This run uses the ASAP7 PDK with modified .lib files. The gates' delay, capacitance and power values were changed, so the results differ from those of the original ASAP7. The other PDK files (.lef, .gds, wire RC) are unchanged.

--- config.mk ---
export PLATFORM = asap7
export DESIGN_NAME = nov2ph_monitor
export DESIGN_NICKNAME = d
export VERILOG_FILES = /design/src/rtl/nov2ph_monitor.sv
export SDC_FILE = /design/constraint.sdc
export NUM_CORES = 1
export LEC_CHECK = 0
export ABC_AREA = 1
export BUFFER_PORTS_ARGS = -buffer_cell BUFx2_ASAP7_75t_R
export CORE_MARGIN = 1.5
export CORE_UTILIZATION = 46
export CORNER = TC
export DETAILED_ROUTE_END_ITERATION = 8
export PLACE_DENSITY_LB_ADDON = 0.3
export SETUP_SLACK_MARGIN = 5.0
export SYNTH_ARGS = -nofsm -noshare
export SYNTH_HDL_FRONTEND = slang
export SYNTH_SLANG_ARGS = --single-unit
export TC_NLDM_LIB_FILES = /design/modified/asap7sc7p5t_AO_RVT_TT_nldm_211120.lib /design/modified/asap7sc7p5t_INVBUF_RVT_TT_nldm_220122.lib /design/modified/asap7sc7p5t_OA_RVT_TT_nldm_211120.lib /design/modified/asap7sc7p5t_SIMPLE_RVT_TT_nldm_211120.lib /design/modified/asap7sc7p5t_SEQ_RVT_TT_nldm_220123.lib
export TNS_END_PERCENT = 10
--- constraint.sdc ---
# times in ps, capacitances in fF
create_clock -name clk -period 290 [get_ports clk]
set_input_delay 29 -clock clk [delete_from_list [all_inputs] [get_ports clk]]
set_output_delay 29 -clock clk [all_outputs]
set_load 5 [all_outputs]
--- src/rtl/nov2ph_monitor.sv ---
// nov2ph_monitor: oversampling checker for a non-overlapping two-phase clock
// pair. Synchronizes ph1/ph2, tracks phase order, measures both gaps and
// rebuilds a single-phase clock.
//
// state | meaning
// ------+------------------------------------------------------------
// SYNC  | waiting for both phases low before trusting the order
// IDLE  | both low after sync, no phase seen yet
// PH1   | ph1 high
// GAP12 | ph1 fell, waiting for ph2 (gap counter running)
// PH2   | ph2 high
// GAP21 | ph2 fell, waiting for ph1 (gap counter running)
module nov2ph_monitor #(
  parameter int CNT_W       = 8,
  parameter int MIN_NOV     = 2,
  parameter int SYNC_STAGES = 2
) (
  input  logic             clk,
  input  logic             rst,
  input  logic             ph1,
  input  logic             ph2,
  input  logic             err_clr,
  output logic             clk_rec,
  output logic [CNT_W-1:0] gap12,
  output logic [CNT_W-1:0] gap21,
  output logic             meas_valid,
  output logic             overlap_err,
  output logic             nov_err,
  output logic             seq_err
);

  typedef enum logic [2:0] {
    S_SYNC, S_IDLE, S_PH1, S_GAP12, S_PH2, S_GAP21
  } state_t;

  localparam logic [CNT_W-1:0] CNT_MAX = '1;
  localparam logic [CNT_W-1:0] CNT_ONE = CNT_W'(1);
  localparam logic [CNT_W-1:0] MIN_GAP = CNT_W'(MIN_NOV);

  state_t                 state_q, state_d;
  logic [SYNC_STAGES-1:0] ph1_sync_q, ph1_sync_d;
  logic [SYNC_STAGES-1:0] ph2_sync_q, ph2_sync_d;
  logic [CNT_W-1:0]       cnt_q, cnt_d;
  logic [CNT_W-1:0]       gap12_q, gap12_d;
  logic [CNT_W-1:0]       gap21_q, gap21_d;
  logic                   half_q, half_d;
  logic                   clk_rec_q, clk_rec_d;
  logic                   meas_valid_q, meas_valid_d;
  logic                   overlap_err_q, overlap_err_d;
  logic                   nov_err_q, nov_err_d;
  logic                   seq_err_q, seq_err_d;
  logic                   ph1_s, ph2_s;
  logic                   ovl_set, nov_set, seq_set;

  assign ph1_s = ph1_sync_q[SYNC_STAGES-1];
  assign ph2_s = ph2_sync_q[SYNC_STAGES-1];

  // Shift the raw phases through the synchronizer chains.
  always_comb begin
    ph1_sync_d = {ph1_sync_q[SYNC_STAGES-2:0], ph1};
    ph2_sync_d = {ph2_sync_q[SYNC_STAGES-2:0], ph2};
  end

  // Phase-order tracking, gap measurement and error detection.
  always_comb begin
    state_d      = state_q;
    cnt_d        = cnt_q;
    half_d       = half_q;
    clk_rec_d    = clk_rec_q;
    gap12_d      = gap12_q;
    gap21_d      = gap21_q;
    meas_valid_d = 1'b0;
    ovl_set      = 1'b0;
    nov_set      = 1'b0;
    seq_set      = 1'b0;
    case (state_q)
      S_SYNC: begin
        if (!ph1_s && !ph2_s) state_d = S_IDLE;
      end
      S_IDLE: begin
        if (ph1_s && ph2_s) begin
          ovl_set = 1'b1;
          state_d = S_SYNC;
        end else if (ph1_s) begin
          state_d = S_PH1;
        end else if (ph2_s) begin
          state_d = S_PH2;
        end
      end
      S_PH1: begin
        if (ph2_s) begin
          ovl_set = 1'b1;
          state_d = S_SYNC;
        end else if (!ph1_s) begin
          state_d   = S_GAP12;
          cnt_d     = CNT_ONE;
          clk_rec_d = 1'b0;
        end
      end
      S_GAP12: begin
        if (ph1_s && ph2_s) begin
          ovl_set = 1'b1;
          state_d = S_SYNC;
        end else if (ph2_s) begin
          gap12_d = cnt_q;
          nov_set = (cnt_q < MIN_GAP);
          half_d  = 1'b1;
          state_d = S_PH2;
        end else if (ph1_s) begin
          seq_set = 1'b1;
          half_d  = 1'b0;
          state_d = S_PH1;
        end else if (cnt_q != CNT_MAX) begin
          cnt_d = cnt_q + CNT_ONE;
        end
      end
      S_PH2: begin
        if (ph1_s) begin
          ovl_set = 1'b1;
          state_d = S_SYNC;
        end else if (!ph2_s) begin
          state_d   = S_GAP21;
          cnt_d     = CNT_ONE;
          clk_rec_d = 1'b1;
        end
      end
      S_GAP21: begin
        if (ph1_s && ph2_s) begin
          ovl_set = 1'b1;
          state_d = S_SYNC;
        end else if (ph1_s) begin
          gap21_d      = cnt_q;
          nov_set      = (cnt_q < MIN_GAP);
          meas_valid_d = half_q;
          half_d       = 1'b0;
          state_d      = S_PH1;
        end else if (ph2_s) begin
          seq_set = 1'b1;
          half_d  = 1'b0;
          state_d = S_PH2;
        end else if (cnt_q != CNT_MAX) begin
          cnt_d = cnt_q + CNT_ONE;
        end
      end
      default: state_d = S_SYNC;
    endcase
    // A resync throws away any half-finished measurement.
    if (state_d == S_SYNC) half_d = 1'b0;
    // Sticky flags: a new error in the clear cycle wins over the clear.
    overlap_err_d = (overlap_err_q & ~err_clr) | ovl_set;
    nov_err_d     = (nov_err_q & ~err_clr) | nov_set;
    seq_err_d     = (seq_err_q & ~err_clr) | seq_set;
  end

  // State, measurement and output registers with synchronous reset.
  always_ff @(posedge clk) begin
    if (rst) begin
      state_q       <= S_SYNC;
      ph1_sync_q    <= '0;
      ph2_sync_q    <= '0;
      cnt_q         <= '0;
      half_q        <= 1'b0;
      clk_rec_q     <= 1'b0;
      gap12_q       <= '0;
      gap21_q       <= '0;
      meas_valid_q  <= 1'b0;
      overlap_err_q <= 1'b0;
      nov_err_q     <= 1'b0;
      seq_err_q     <= 1'b0;
    end else begin
      state_q       <= state_d;
      ph1_sync_q    <= ph1_sync_d;
      ph2_sync_q    <= ph2_sync_d;
      cnt_q         <= cnt_d;
      half_q        <= half_d;
      clk_rec_q     <= clk_rec_d;
      gap12_q       <= gap12_d;
      gap21_q       <= gap21_d;
      meas_valid_q  <= meas_valid_d;
      overlap_err_q <= overlap_err_d;
      nov_err_q     <= nov_err_d;
      seq_err_q     <= seq_err_d;
    end
  end

  assign clk_rec     = clk_rec_q;
  assign gap12       = gap12_q;
  assign gap21       = gap21_q;
  assign meas_valid  = meas_valid_q;
  assign overlap_err = overlap_err_q;
  assign nov_err     = nov_err_q;
  assign seq_err     = seq_err_q;

endmodule

--- asap7_excerpts/config.mk ---
# Some lines of asap7/config.mk
# A value set with ?= is a default, which the design's own settings replace.
export DONT_USE_CELLS          = *x1p*_ASAP7* *xp*_ASAP7*
export DONT_USE_CELLS          += SDF* ICG*
export IO_PLACER_H             ?= M4
export IO_PLACER_V             ?= M5
export PLACE_DENSITY ?= 0.60
export MIN_ROUTING_LAYER       ?= M2
export MIN_CLK_ROUTING_LAYER   ?= M4
export MAX_ROUTING_LAYER       ?= M7
--- asap7_excerpts/tech.lef ---
# Some lines of asap7/lef/asap7_tech_1x_201209.lef
LAYER M2
  TYPE ROUTING ;
  DIRECTION HORIZONTAL ;
  WIDTH 0.018 ;
  PITCH 0.045 0.036 ;
END M2
LAYER M3
  TYPE ROUTING ;
  DIRECTION VERTICAL ;
  PITCH 0.036 ;
  WIDTH 0.018 ;
END M3
LAYER M4
  TYPE ROUTING ;
  DIRECTION HORIZONTAL ;
  PITCH 0.048 ;
  WIDTH 0.024 ;
END M4
LAYER M5
  TYPE ROUTING ;
  DIRECTION VERTICAL ;
  PITCH 0.048 ;
  WIDTH 0.024 ;
END M5
LAYER M6
  TYPE ROUTING ;
  DIRECTION HORIZONTAL ;
  PITCH 0.064 ;
  WIDTH 0.032 ;
END M6
LAYER M7
  TYPE ROUTING ;
  DIRECTION VERTICAL ;
  PITCH 0.064 ;
  WIDTH 0.032 ;
  TYPE ROUTING ;
  DIRECTION VERTICAL ;
END M7
# Some lines of asap7/lef/asap7sc7p5t_28_R_1x_220121a.lef
SITE asap7sc7p5t
  CLASS CORE ;
  SIZE 0.054 BY 0.270 ;
END asap7sc7p5t
--- asap7_excerpts/setRC.tcl ---
# Some lines of asap7/setRC.tcl
# kohm/um and fF/um, for estimates until the routed wires are extracted.
set_layer_rc -layer M2 -resistance 4.62311E-02 -capacitance 1.84542E-01
set_layer_rc -layer M3 -resistance 3.63251E-02 -capacitance 1.53955E-01
set_layer_rc -layer M4 -resistance 2.03083E-02 -capacitance 1.89434E-01
set_layer_rc -layer M5 -resistance 1.93005E-02 -capacitance 1.71593E-01
set_layer_rc -layer M6 -resistance 1.18619E-02 -capacitance 1.76146E-01
set_layer_rc -layer M7 -resistance 1.25311E-02 -capacitance 1.47030E-01
set_wire_rc -signal -resistance 3.23151E-02 -capacitance 1.73323E-01
set_wire_rc -clock -resistance 5.13971E-02 -capacitance 1.44549E-01
--- asap7_excerpts/modified/cells.lib ---
/* Modified .lib (not the original ASAP7 values) */
/* An excerpt, not the whole library; the values are the modified ones that the flow read. Cells:
   for some kinds of gate, the type with the most instances after synthesis. It also covers part of
   the worst setup path after layout. Delay tables are given for some arcs of that path, cut to the
   rows and columns near its slews and loads. Where several tables fit an arc's edges, the slowest
   sets its delay; tables that set no delay on this path are left out. The other tables are samples,
   cut to their first index points. All files have the units and conditions of the first. Other
   cells, attributes and tables are omitted. */
/* /design/modified/asap7sc7p5t_AO_RVT_TT_nldm_211120.lib (modified) */
library (asap7sc7p5t_AO_RVT_TT_nldm_211120) {
  delay_model : table_lookup;
  capacitive_load_unit (1,ff);
  leakage_power_unit : "1pW";
  time_unit : "1ps";
  voltage_unit : "1V";
  input_threshold_pct_fall : 50;
  input_threshold_pct_rise : 50;
  nom_voltage : 0.7;
  output_threshold_pct_fall : 50;
  output_threshold_pct_rise : 50;
  slew_lower_threshold_pct_fall : 10;
  slew_lower_threshold_pct_rise : 10;
  slew_upper_threshold_pct_fall : 90;
  slew_upper_threshold_pct_rise : 90;
  lu_table_template (delay_template_7x7_x1) {
    variable_1 : input_net_transition;
    variable_2 : total_output_net_capacitance;
  }
  cell (AOI21x1_ASAP7_75t_R) {
    area : 0.11664;
    leakage_power () {
      value : 208.213;
    }
    pin (Y) {
      direction : output;
      function : "(!A1 * !B) + (!A2 * !B)";
      max_capacitance : 23.04;
      timing () {
        related_pin : "A1";
        timing_sense : negative_unate;
        timing_type : combinational;
        cell_rise (delay_template_7x7_x1) {
          index_1 ("5, 10");
          index_2 ("0.36, 0.72");
          values ( \
            "7.07263, 8.3953", \
            "8.1522, 9.46232" \
          );
        }
      }
    }
    pin (A1) {
      direction : input;
      capacitance : 1.07914;
    }
    pin (A2) {
      direction : input;
      capacitance : 0.93439;
    }
    pin (B) {
      direction : input;
      capacitance : 1.10034;
    }
  }
}
/* /design/modified/asap7sc7p5t_INVBUF_RVT_TT_nldm_220122.lib (modified) */
library (asap7sc7p5t_INVBUF_RVT_TT_nldm_211120) {
  lu_table_template (delay_template_7x7_x1) {
    variable_1 : input_net_transition;
    variable_2 : total_output_net_capacitance;
  }
  cell (BUFx3_ASAP7_75t_R) {
    area : 0.08748;
    leakage_power () {
      value : 188.265;
    }
    pin (Y) {
      direction : output;
      function : "A";
      max_capacitance : 92.16;
      timing () {
        related_pin : "A";
        timing_sense : positive_unate;
        timing_type : combinational;
        cell_rise (delay_template_7x7_x1) {
          index_1 ("5, 10, 20");
          index_2 ("1.44, 2.88");
          values ( \
            "10.4284, 12.0652", \
            "11.6334, 13.2621", \
            "13.8715, 15.484" \
          );
        }
      }
    }
    pin (A) {
      direction : input;
      capacitance : 0.52256;
    }
  }
  cell (INVx1_ASAP7_75t_R) {
    area : 0.04374;
    leakage_power () {
      value : 54.2283;
    }
    pin (Y) {
      direction : output;
      function : "!A";
      max_capacitance : 46.08;
    }
    pin (A) {
      direction : input;
      capacitance : 0.762511;
    }
  }
  cell (INVx3_ASAP7_75t_R) {
    area : 0.0729;
    pin (Y) {
      direction : output;
      function : "!A";
      max_capacitance : 92.16;
      timing () {
        related_pin : "A";
        timing_sense : negative_unate;
        timing_type : combinational;
        cell_rise (delay_template_7x7_x1) {
          index_1 ("10, 20, 40");
          index_2 ("1.44, 2.88, 5.76");
          values ( \
            "5.43242, 7.02465, 9.86368", \
            "7.21237, 9.33377, 12.6473", \
            "9.59861, 12.641, 17.1713" \
          );
        }
      }
    }
    pin (A) {
      direction : input;
      capacitance : 2.17324;
    }
  }
}
/* /design/modified/asap7sc7p5t_OA_RVT_TT_nldm_211120.lib (modified) */
library (asap7sc7p5t_OA_RVT_TT_nldm_211120) {
  lu_table_template (delay_template_7x7_x1) {
    variable_1 : input_net_transition;
    variable_2 : total_output_net_capacitance;
  }
  power_lut_template (power_template_7x7_x1) {
    variable_1 : input_transition_time;
    variable_2 : total_output_net_capacitance;
  }
  cell (OA211x2_ASAP7_75t_R) {
    area : 0.11664;
    leakage_power () {
      value : 136.264;
    }
    pin (Y) {
      direction : output;
      function : "(A1 * B * C) + (A2 * B * C)";
      max_capacitance : 92.16;
      internal_power () {
        related_pin : "C";
        when : "(!A1 * A2 * B)";
        rise_power (power_template_7x7_x1) {
          index_1 ("5, 10, 20");
          index_2 ("1.44, 2.88");
          values ( \
            "0.215292, 0.222364", \
            "0.213037, 0.220268", \
            "0.211431, 0.218108" \
          );
        }
      }
    }
    pin (A1) {
      direction : input;
      capacitance : 0.561306;
    }
    pin (A2) {
      direction : input;
      capacitance : 0.594444;
    }
    pin (B) {
      direction : input;
      capacitance : 0.452884;
    }
    pin (C) {
      direction : input;
      capacitance : 0.465122;
    }
  }
  cell (OA21x2_ASAP7_75t_R) {
    area : 0.10206;
    pin (Y) {
      direction : output;
      function : "(A1 * B) + (A2 * B)";
      max_capacitance : 92.16;
      timing () {
        related_pin : "A2";
        timing_sense : positive_unate;
        timing_type : combinational;
        cell_rise (delay_template_7x7_x1) {
          index_1 ("40, 80, 160, 320");
          index_2 ("1.44, 2.88, 5.76");
          values ( \
            "21.3205, 23.9513, 28.432", \
            "26.2653, 28.9161, 33.4328", \
            "32.8988, 35.6971, 40.301", \
            "41.4421, 44.564, 49.6156" \
          );
        }
      }
      timing () {
        related_pin : "B";
        timing_sense : positive_unate;
        timing_type : combinational;
        when : "(A1 * !A2)";
        cell_rise (delay_template_7x7_x1) {
          index_1 ("5, 10, 20");
          index_2 ("1.44, 2.88, 5.76");
          values ( \
            "15.255, 17.8293, 22.2948", \
            "16.0605, 18.6337, 23.1088", \
            "17.6627, 20.2317, 24.6987" \
          );
        }
      }
    }
    pin (A1) {
      direction : input;
      capacitance : 0.637887;
    }
    pin (A2) {
      direction : input;
      capacitance : 0.672625;
    }
    pin (B) {
      direction : input;
      capacitance : 0.658552;
    }
  }
}
/* /design/modified/asap7sc7p5t_SIMPLE_RVT_TT_nldm_211120.lib (modified) */
library (asap7sc7p5t_SIMPLE_RVT_TT_nldm_211120) {
  lu_table_template (delay_template_7x7_x1) {
    variable_1 : input_net_transition;
    variable_2 : total_output_net_capacitance;
  }
  power_lut_template (power_template_7x7_x1) {
    variable_1 : input_transition_time;
    variable_2 : total_output_net_capacitance;
  }
  cell (AND2x2_ASAP7_75t_R) {
    area : 0.08748;
    leakage_power () {
      value : 203.709;
    }
    pin (Y) {
      direction : output;
      function : "(A * B)";
      max_capacitance : 92.16;
    }
    pin (A) {
      direction : input;
      capacitance : 0.434993;
    }
    pin (B) {
      direction : input;
      capacitance : 0.47369;
    }
  }
  cell (AND3x1_ASAP7_75t_R) {
    area : 0.08748;
    pin (Y) {
      direction : output;
      function : "(A * B * C)";
      max_capacitance : 46.08;
      timing () {
        related_pin : "A";
        timing_sense : positive_unate;
        timing_type : combinational;
        cell_rise (delay_template_7x7_x1) {
          index_1 ("10, 20");
          index_2 ("11.52, 23.04");
          values ( \
            "51.7693, 86.2942", \
            "53.9199, 88.4572" \
          );
        }
      }
    }
    pin (A) {
      direction : input;
      capacitance : 0.53078;
    }
    pin (B) {
      direction : input;
      capacitance : 0.497714;
    }
    pin (C) {
      direction : input;
      capacitance : 0.497061;
    }
  }
  cell (NAND2x1_ASAP7_75t_R) {
    area : 0.08748;
    leakage_power () {
      value : 83.0243;
    }
    pin (Y) {
      direction : output;
      function : "(!A) + (!B)";
      max_capacitance : 46.08;
      timing () {
        related_pin : "A";
        timing_sense : negative_unate;
        timing_type : combinational;
        cell_rise (delay_template_7x7_x1) {
          index_1 ("5, 10, 20");
          index_2 ("0.72, 1.44");
          values ( \
            "9.13185, 11.7403", \
            "10.6414, 13.3355", \
            "13.8606, 16.504" \
          );
        }
      }
      internal_power () {
        related_pin : "B";
        rise_power (power_template_7x7_x1) {
          index_1 ("5, 10, 20");
          index_2 ("0.72, 1.44, 2.88");
          values ( \
            "0.22104, 0.229833, 0.236955", \
            "0.212344, 0.219233, 0.227202", \
            "0.203742, 0.208984, 0.216924" \
          );
        }
      }
    }
    pin (A) {
      direction : input;
      capacitance : 1.16842;
    }
    pin (B) {
      direction : input;
      capacitance : 1.16859;
    }
  }
  cell (NOR2x1_ASAP7_75t_R) {
    area : 0.08748;
    leakage_power () {
      value : 87.8072;
    }
    pin (Y) {
      direction : output;
      function : "(!A * !B)";
      max_capacitance : 46.08;
      timing () {
        related_pin : "A";
        timing_sense : negative_unate;
        timing_type : combinational;
        cell_rise (delay_template_7x7_x1) {
          index_1 ("5, 10");
          index_2 ("0.72, 1.44");
          values ( \
            "7.78677, 10.1407", \
            "9.04829, 11.4208" \
          );
        }
      }
    }
    pin (A) {
      direction : input;
      capacitance : 1.14155;
    }
    pin (B) {
      direction : input;
      capacitance : 1.15959;
    }
  }
  cell (OR3x1_ASAP7_75t_R) {
    area : 0.08748;
    leakage_power () {
      value : 134.35;
    }
    pin (Y) {
      direction : output;
      function : "(A) + (B) + (C)";
      max_capacitance : 46.08;
      timing () {
        related_pin : "A";
        timing_sense : positive_unate;
        timing_type : combinational;
        cell_rise (delay_template_7x7_x1) {
          index_1 ("5, 10");
          index_2 ("0.72, 1.44");
          values ( \
            "13.0386, 16.0377", \
            "14.6808, 17.6742" \
          );
        }
      }
    }
    pin (A) {
      direction : input;
      capacitance : 0.632915;
    }
    pin (B) {
      direction : input;
      capacitance : 0.591776;
    }
    pin (C) {
      direction : input;
      capacitance : 0.592082;
    }
  }
  cell (XNOR2x2_ASAP7_75t_R) {
    area : 0.16038;
    leakage_power () {
      value : 312.229;
    }
    pin (Y) {
      direction : output;
      function : "(A * B) + (!A * !B)";
      max_capacitance : 92.16;
      timing () {
        related_pin : "A";
        timing_sense : positive_unate;
        timing_type : combinational;
        when : "B";
        cell_rise (delay_template_7x7_x1) {
          index_1 ("5, 10");
          index_2 ("1.44, 2.88");
          values ( \
            "12.9596, 15.1467", \
            "13.6429, 15.8297" \
          );
        }
      }
    }
    pin (A) {
      direction : input;
      capacitance : 1.16719;
    }
    pin (B) {
      direction : input;
      capacitance : 1.12842;
    }
  }
}
/* /design/modified/asap7sc7p5t_SEQ_RVT_TT_nldm_220123.lib (modified) */
library (asap7sc7p5t_SEQ_RVT_TT_nldm_220123) {
  lu_table_template (delay_template_7x7) {
    variable_1 : input_net_transition;
    variable_2 : total_output_net_capacitance;
  }
  power_lut_template (passive_power_template_7x1) {
    variable_1 : input_transition_time;
  }
  cell (DFFHQNx1_ASAP7_75t_R) {
    area : 0.2916;
    leakage_power () {
      value : 225.142;
    }
    pin (QN) {
      direction : output;
      function : "IQN";
      max_capacitance : 46.08;
      timing () {
        related_pin : "CLK";
        timing_sense : non_unate;
        timing_type : rising_edge;
        cell_fall (delay_template_7x7) {
          index_1 ("10, 20, 40");
          index_2 ("2.88, 5.76");
          values ( \
            "37.6235, 45.3281", \
            "39.6517, 47.3581", \
            "43.1409, 50.8487" \
          );
        }
      }
    }
    pin (CLK) {
      direction : input;
      capacitance : 0.498473;
      internal_power () {
        when : "(!D * !QN)";
        fall_power (passive_power_template_7x1) {
          index_1 ("5, 10, 20");
          values ( \
            "0.682866, 0.678782, 0.671762" \
          );
        }
      }
    }
    pin (D) {
      direction : input;
      capacitance : 0.586763;
    }
    ff (IQN,IQNN) {
      clocked_on : "CLK";
      next_state : "!D";
    }
  }
}
The following results are with the modified .lib, not the original.
---- The excerpt's cells in the synthesized netlist ----
cells by type
  cell                           number  area of all instances (sq um)
  DFFHQNx1                       37      10.789
  INVx1                          37      1.618
  NAND2x1                        19      1.662
  NOR2x1                         19      1.662
  OA211x2                        17      1.983
  AOI21x1                        10      1.166
  AND2x2                         7       0.612
  AND3x1                         7       0.612
  BUFx3                          7       0.612
  OA21x2                         6       0.612
  OR3x1                          4       0.350
  INVx3                          2       0.146
  XNOR2x2                        1       0.160
  types not in the excerpt (13)  41      4.680
  total                          214     26.667

---- Cell delays on the worst setup path of the routed design ----
Loads are pin plus wire capacitance. Wire resistance can move a delay away from a plain table lookup.
start of the path
  path type ............................... register to register
  clock arrival at the launching flip-flop .. 32.8 ps
arcs
  cell      timing arc  edge in and out  input wire delay (ps)  slew at the input (ps)  load (fF)  cell delay (ps)
  DFFHQNx1  CLK -> QN   rise -> fall     0.0                    21.8                    5.05       45.6
  INVx3     A -> Y      fall -> rise     0.3                    31.7                    4.26       13.1
  AND3x4    B -> Y      rise -> rise     0.3                    15.8                    4.43       24.3
  AND3x1    A -> Y      rise -> rise     0.6                    14.5                    17.27      67.9
  OA21x2    A2 -> Y     rise -> rise     0.6                    125.6                   0.94       29.1
  OA21x2    B -> Y      rise -> rise     0.1                    9.4                     0.91       15.0
end of the path
  arrival ................................. 229.8 ps
  data required time ...................... 315.9 ps
  path slack .............................. 86.1 ps

The following results are with the modified .lib, not the original.
==> out/metrics.cfg <==
[status]
outcome=completed

[route]
drc=0
drt-pass1-iter-count=4
vias=1657
wl_m3_um=182
wl_m4_um=21
wl_m2_um=176
ant_nets=0
viasPerCell=5.814
routed_wl_um=395
drt_first_iter_violations=12
wl_per_cell_um=1.386

[timing]
period_share=0.7031
relSlewSlack=0.6062
finalSetupTns_ps=0
fmax_ghz=4.904
worst_slack_ps=86.10
hold_viol_final=0
grt_setup_unrepaired=false
setup_viol=0
tightest_slew_ps=126.0
slew_violations=0
min_period_ps=203.9
finalClockSkew_ps=2.687
hold_ws_ps=9.525

[global_route]
grt.total_usage=0.04595
grtUsagem3=0.08432
grt-busiest-layer=M2
grt_pass1_wl_um=663
grt_pass1_vias=1520
use_m2=0.1049
grt_max_degree=19
grt_overflow=0
grt_use_m4=0.01875

[clock_tree]
hold_buffers=0
cts_root_buf=BUFx2
h-tree-depth=2
cts-resized-gates=0
cts_tree=built
cts_buffer_depth=2
cts_setup_buffers=0
clkSinkCount=37
clk_pin_slew_ps=22
numCtsBuffers=5
clk_latency_ps=33

[placement]
numPortBuffers=25
pre_cts_ws_ps=88.77
placed_cells=278
globalplace.congestion=0.4895
hpwl_um=306.9

[min_path]
min_delay_path_depth=2
hold_end=ph1_sync_q[0]
min_path_type=in2reg
hp-start=ph1

[cells_and_area]
seqCellArea_um2=10.79
instances_no_fill=285
antenna_cells=0
area_growth_pct=9.732
fill_cells=300
nets=236
drive_gt1_frac=0.3420
multi_input_area_um2=12.51

[worst_setup_path]
crit_family=simple AND/OR/NAND/NOR gates
critPathBufInv=1
arrival_ps=230
path_cells=INVx3 -> AND3x4 -> AND3x1 -> OA21x2 -> OA21x2
slowest_delay_ps=68
cp-end-kind=flip-flop
crit_cells=5
path_class=reg2reg
critPathMaxFanout=18
critPathRequiredTime_ps=316
start_kind=flip-flop
critPathSlowestCell=AND3x1
cpMostUsedCell=OA21x2
r2r-start=state_q[1]
reg2reg_to=half_q
r2r_slack_ps=86
reg2reg_depth=5

[synth]
synth_comb_area_leader=simple AND/OR/NAND/NOR gates
synthCells=214
synthAdderAreaFrac=0
synth-xor-area-share=0.006014
yosysWarnings=1
syn_area_per_cell_um2=0.1246
synth_area_um2=26.67
synth-simple-area-share=0.2510
yosysUniqueCellTypes=26
seq_area_frac_synth=0.4046
synth_compound_area_frac=0.2121
yosys_register_bits=37
synth_nets=219

[die]
coreArea_um2=55.11
chipHeight_um=10.61
initial_core_util=0.4839
rows=27
ioPinCount=26
die_x_um=10.61
fp.dieArea_um2=112.6

[run]
drv_cap=0

[power_and_ir_drop]
power_density_nw_per_um2=10730
leakage_uw=0.02949
vdd_drop_max_mv=2.417

[where the power goes]
group	internal [uW]	switching [uW]
clock	61.2	47.7
sequential	181	2.97
combinational	9.54	11.3
[registers in the layout (all words and copies together) (netlist names)]
register and count:
state_q 3, gap21 8, cnt_q 8, seq_err 1, gap12 8, clk_rec 1, overlap_err 1, half_q 1
meas_valid 1, nov_err 1, ph1_sync_q 2, ph2_sync_q 2
[layout make-up]
| type | count | share of cell area |
|---|---|---|
| Multi-Input combinational cell | 120 | 0.4275 |
| Sequential cell | 37 | 0.3687 |
| Timing Repair Buffer | 26 | 0.06527 |
| Inverter | 41 | 0.06427 |
| Tap cell | 54 | 0.05381 |
| Clock buffer | 7 | 0.02043 |
[how the worst max path moves through the flow]
stage / startpoint / slack (ps) / to
3_3_place_gp: state_q[1] / 92 / half_q
2_1_floorplan: state_q[1] / 118 / cnt_q[0]
6_report: state_q[1] / 86 / half_q
3_5_place_dp: state_q[1] / 89 / half_q
4_1_cts: state_q[1] / 86 / half_q
5_1_grt: state_q[1] / 81 / half_q
[per-stage QoR]
stage | utilization | area [um^2] | power (uW)
final | 0.5310 | 29.26 | 314.0
after floorplan | - | 26.67 | 211.9
after global placement | 0.5201 | 28.66 | 212.5
after CTS | 0.5310 | 29.26 | 315.7
after global routing | 0.5310 | 29.26 | 320.4
after detailed placement | 0.5201 | 28.66 | 212.5
[synth_stat cells]
cell | number | area (um^2)
BUFx6f | 3 | 0.4374
INVx2 | 2 | 0.1166
AND3x4 | 2 | 0.4082
NAND3x1 | 1 | 0.1604
OR3x1 | 4 | 0.3499
AOI21x1 | 10 | 1.166
AO21x1 | 8 | 0.6998
OA22x2 | 1 | 0.1458
BUFx3 | 7 | 0.6124
AND3x1 | 7 | 0.6124
AND2x2 | 7 | 0.6124
INVx3 | 2 | 0.1458
AO32x1 | 1 | 0.1166
XNOR2x2 | 1 | 0.1604
OAI21x1 | 8 | 0.9331
NAND2x1 | 19 | 1.662
INVx1 | 37 | 1.618
DFFHQNx1 | 37 | 10.79
OA21x2 | 6 | 0.6124
AND5x1 | 1 | 0.1166
BUFx2 | 6 | 0.4374
OA211x2 | 17 | 1.983
AND4x2 | 2 | 0.2333
NOR2x2 | 4 | 0.5832
NAND2x2 | 2 | 0.2916
NOR2x1 | 19 | 1.662
[cell usage in the layout, fill, tap and decap left out, types with 6 or more instances in the layout]
cell / instances
AOI21x1: 10
OA211x2: 17
OAI21x1: 8
DFFHQNx1: 37
AND2x2: 7
AO21x1: 8
NOR2x1: 19
BUFx2: 30
INVx1: 37
NAND2x1: 19
OA21x2: 6
AND3x1: 7
[routing by layer]
metal  up-vias  part of all wire
M7           -                 0
M6           0                 0
M5           0             0.035
M4          18             0.053
M3          73              0.46
M2         857              0.45
M1         709                 -
[cell families after synthesis]
| group | after synthesis |
|---|---|
| buffers and inverters | 57 |
| AO/OA/AOI/OAI | 51 |
| AND/OR/NAND/NOR | 68 |
| XOR/XNOR | 1 |
| flip-flops | 37 |
(Power assumes the default switching activity.)
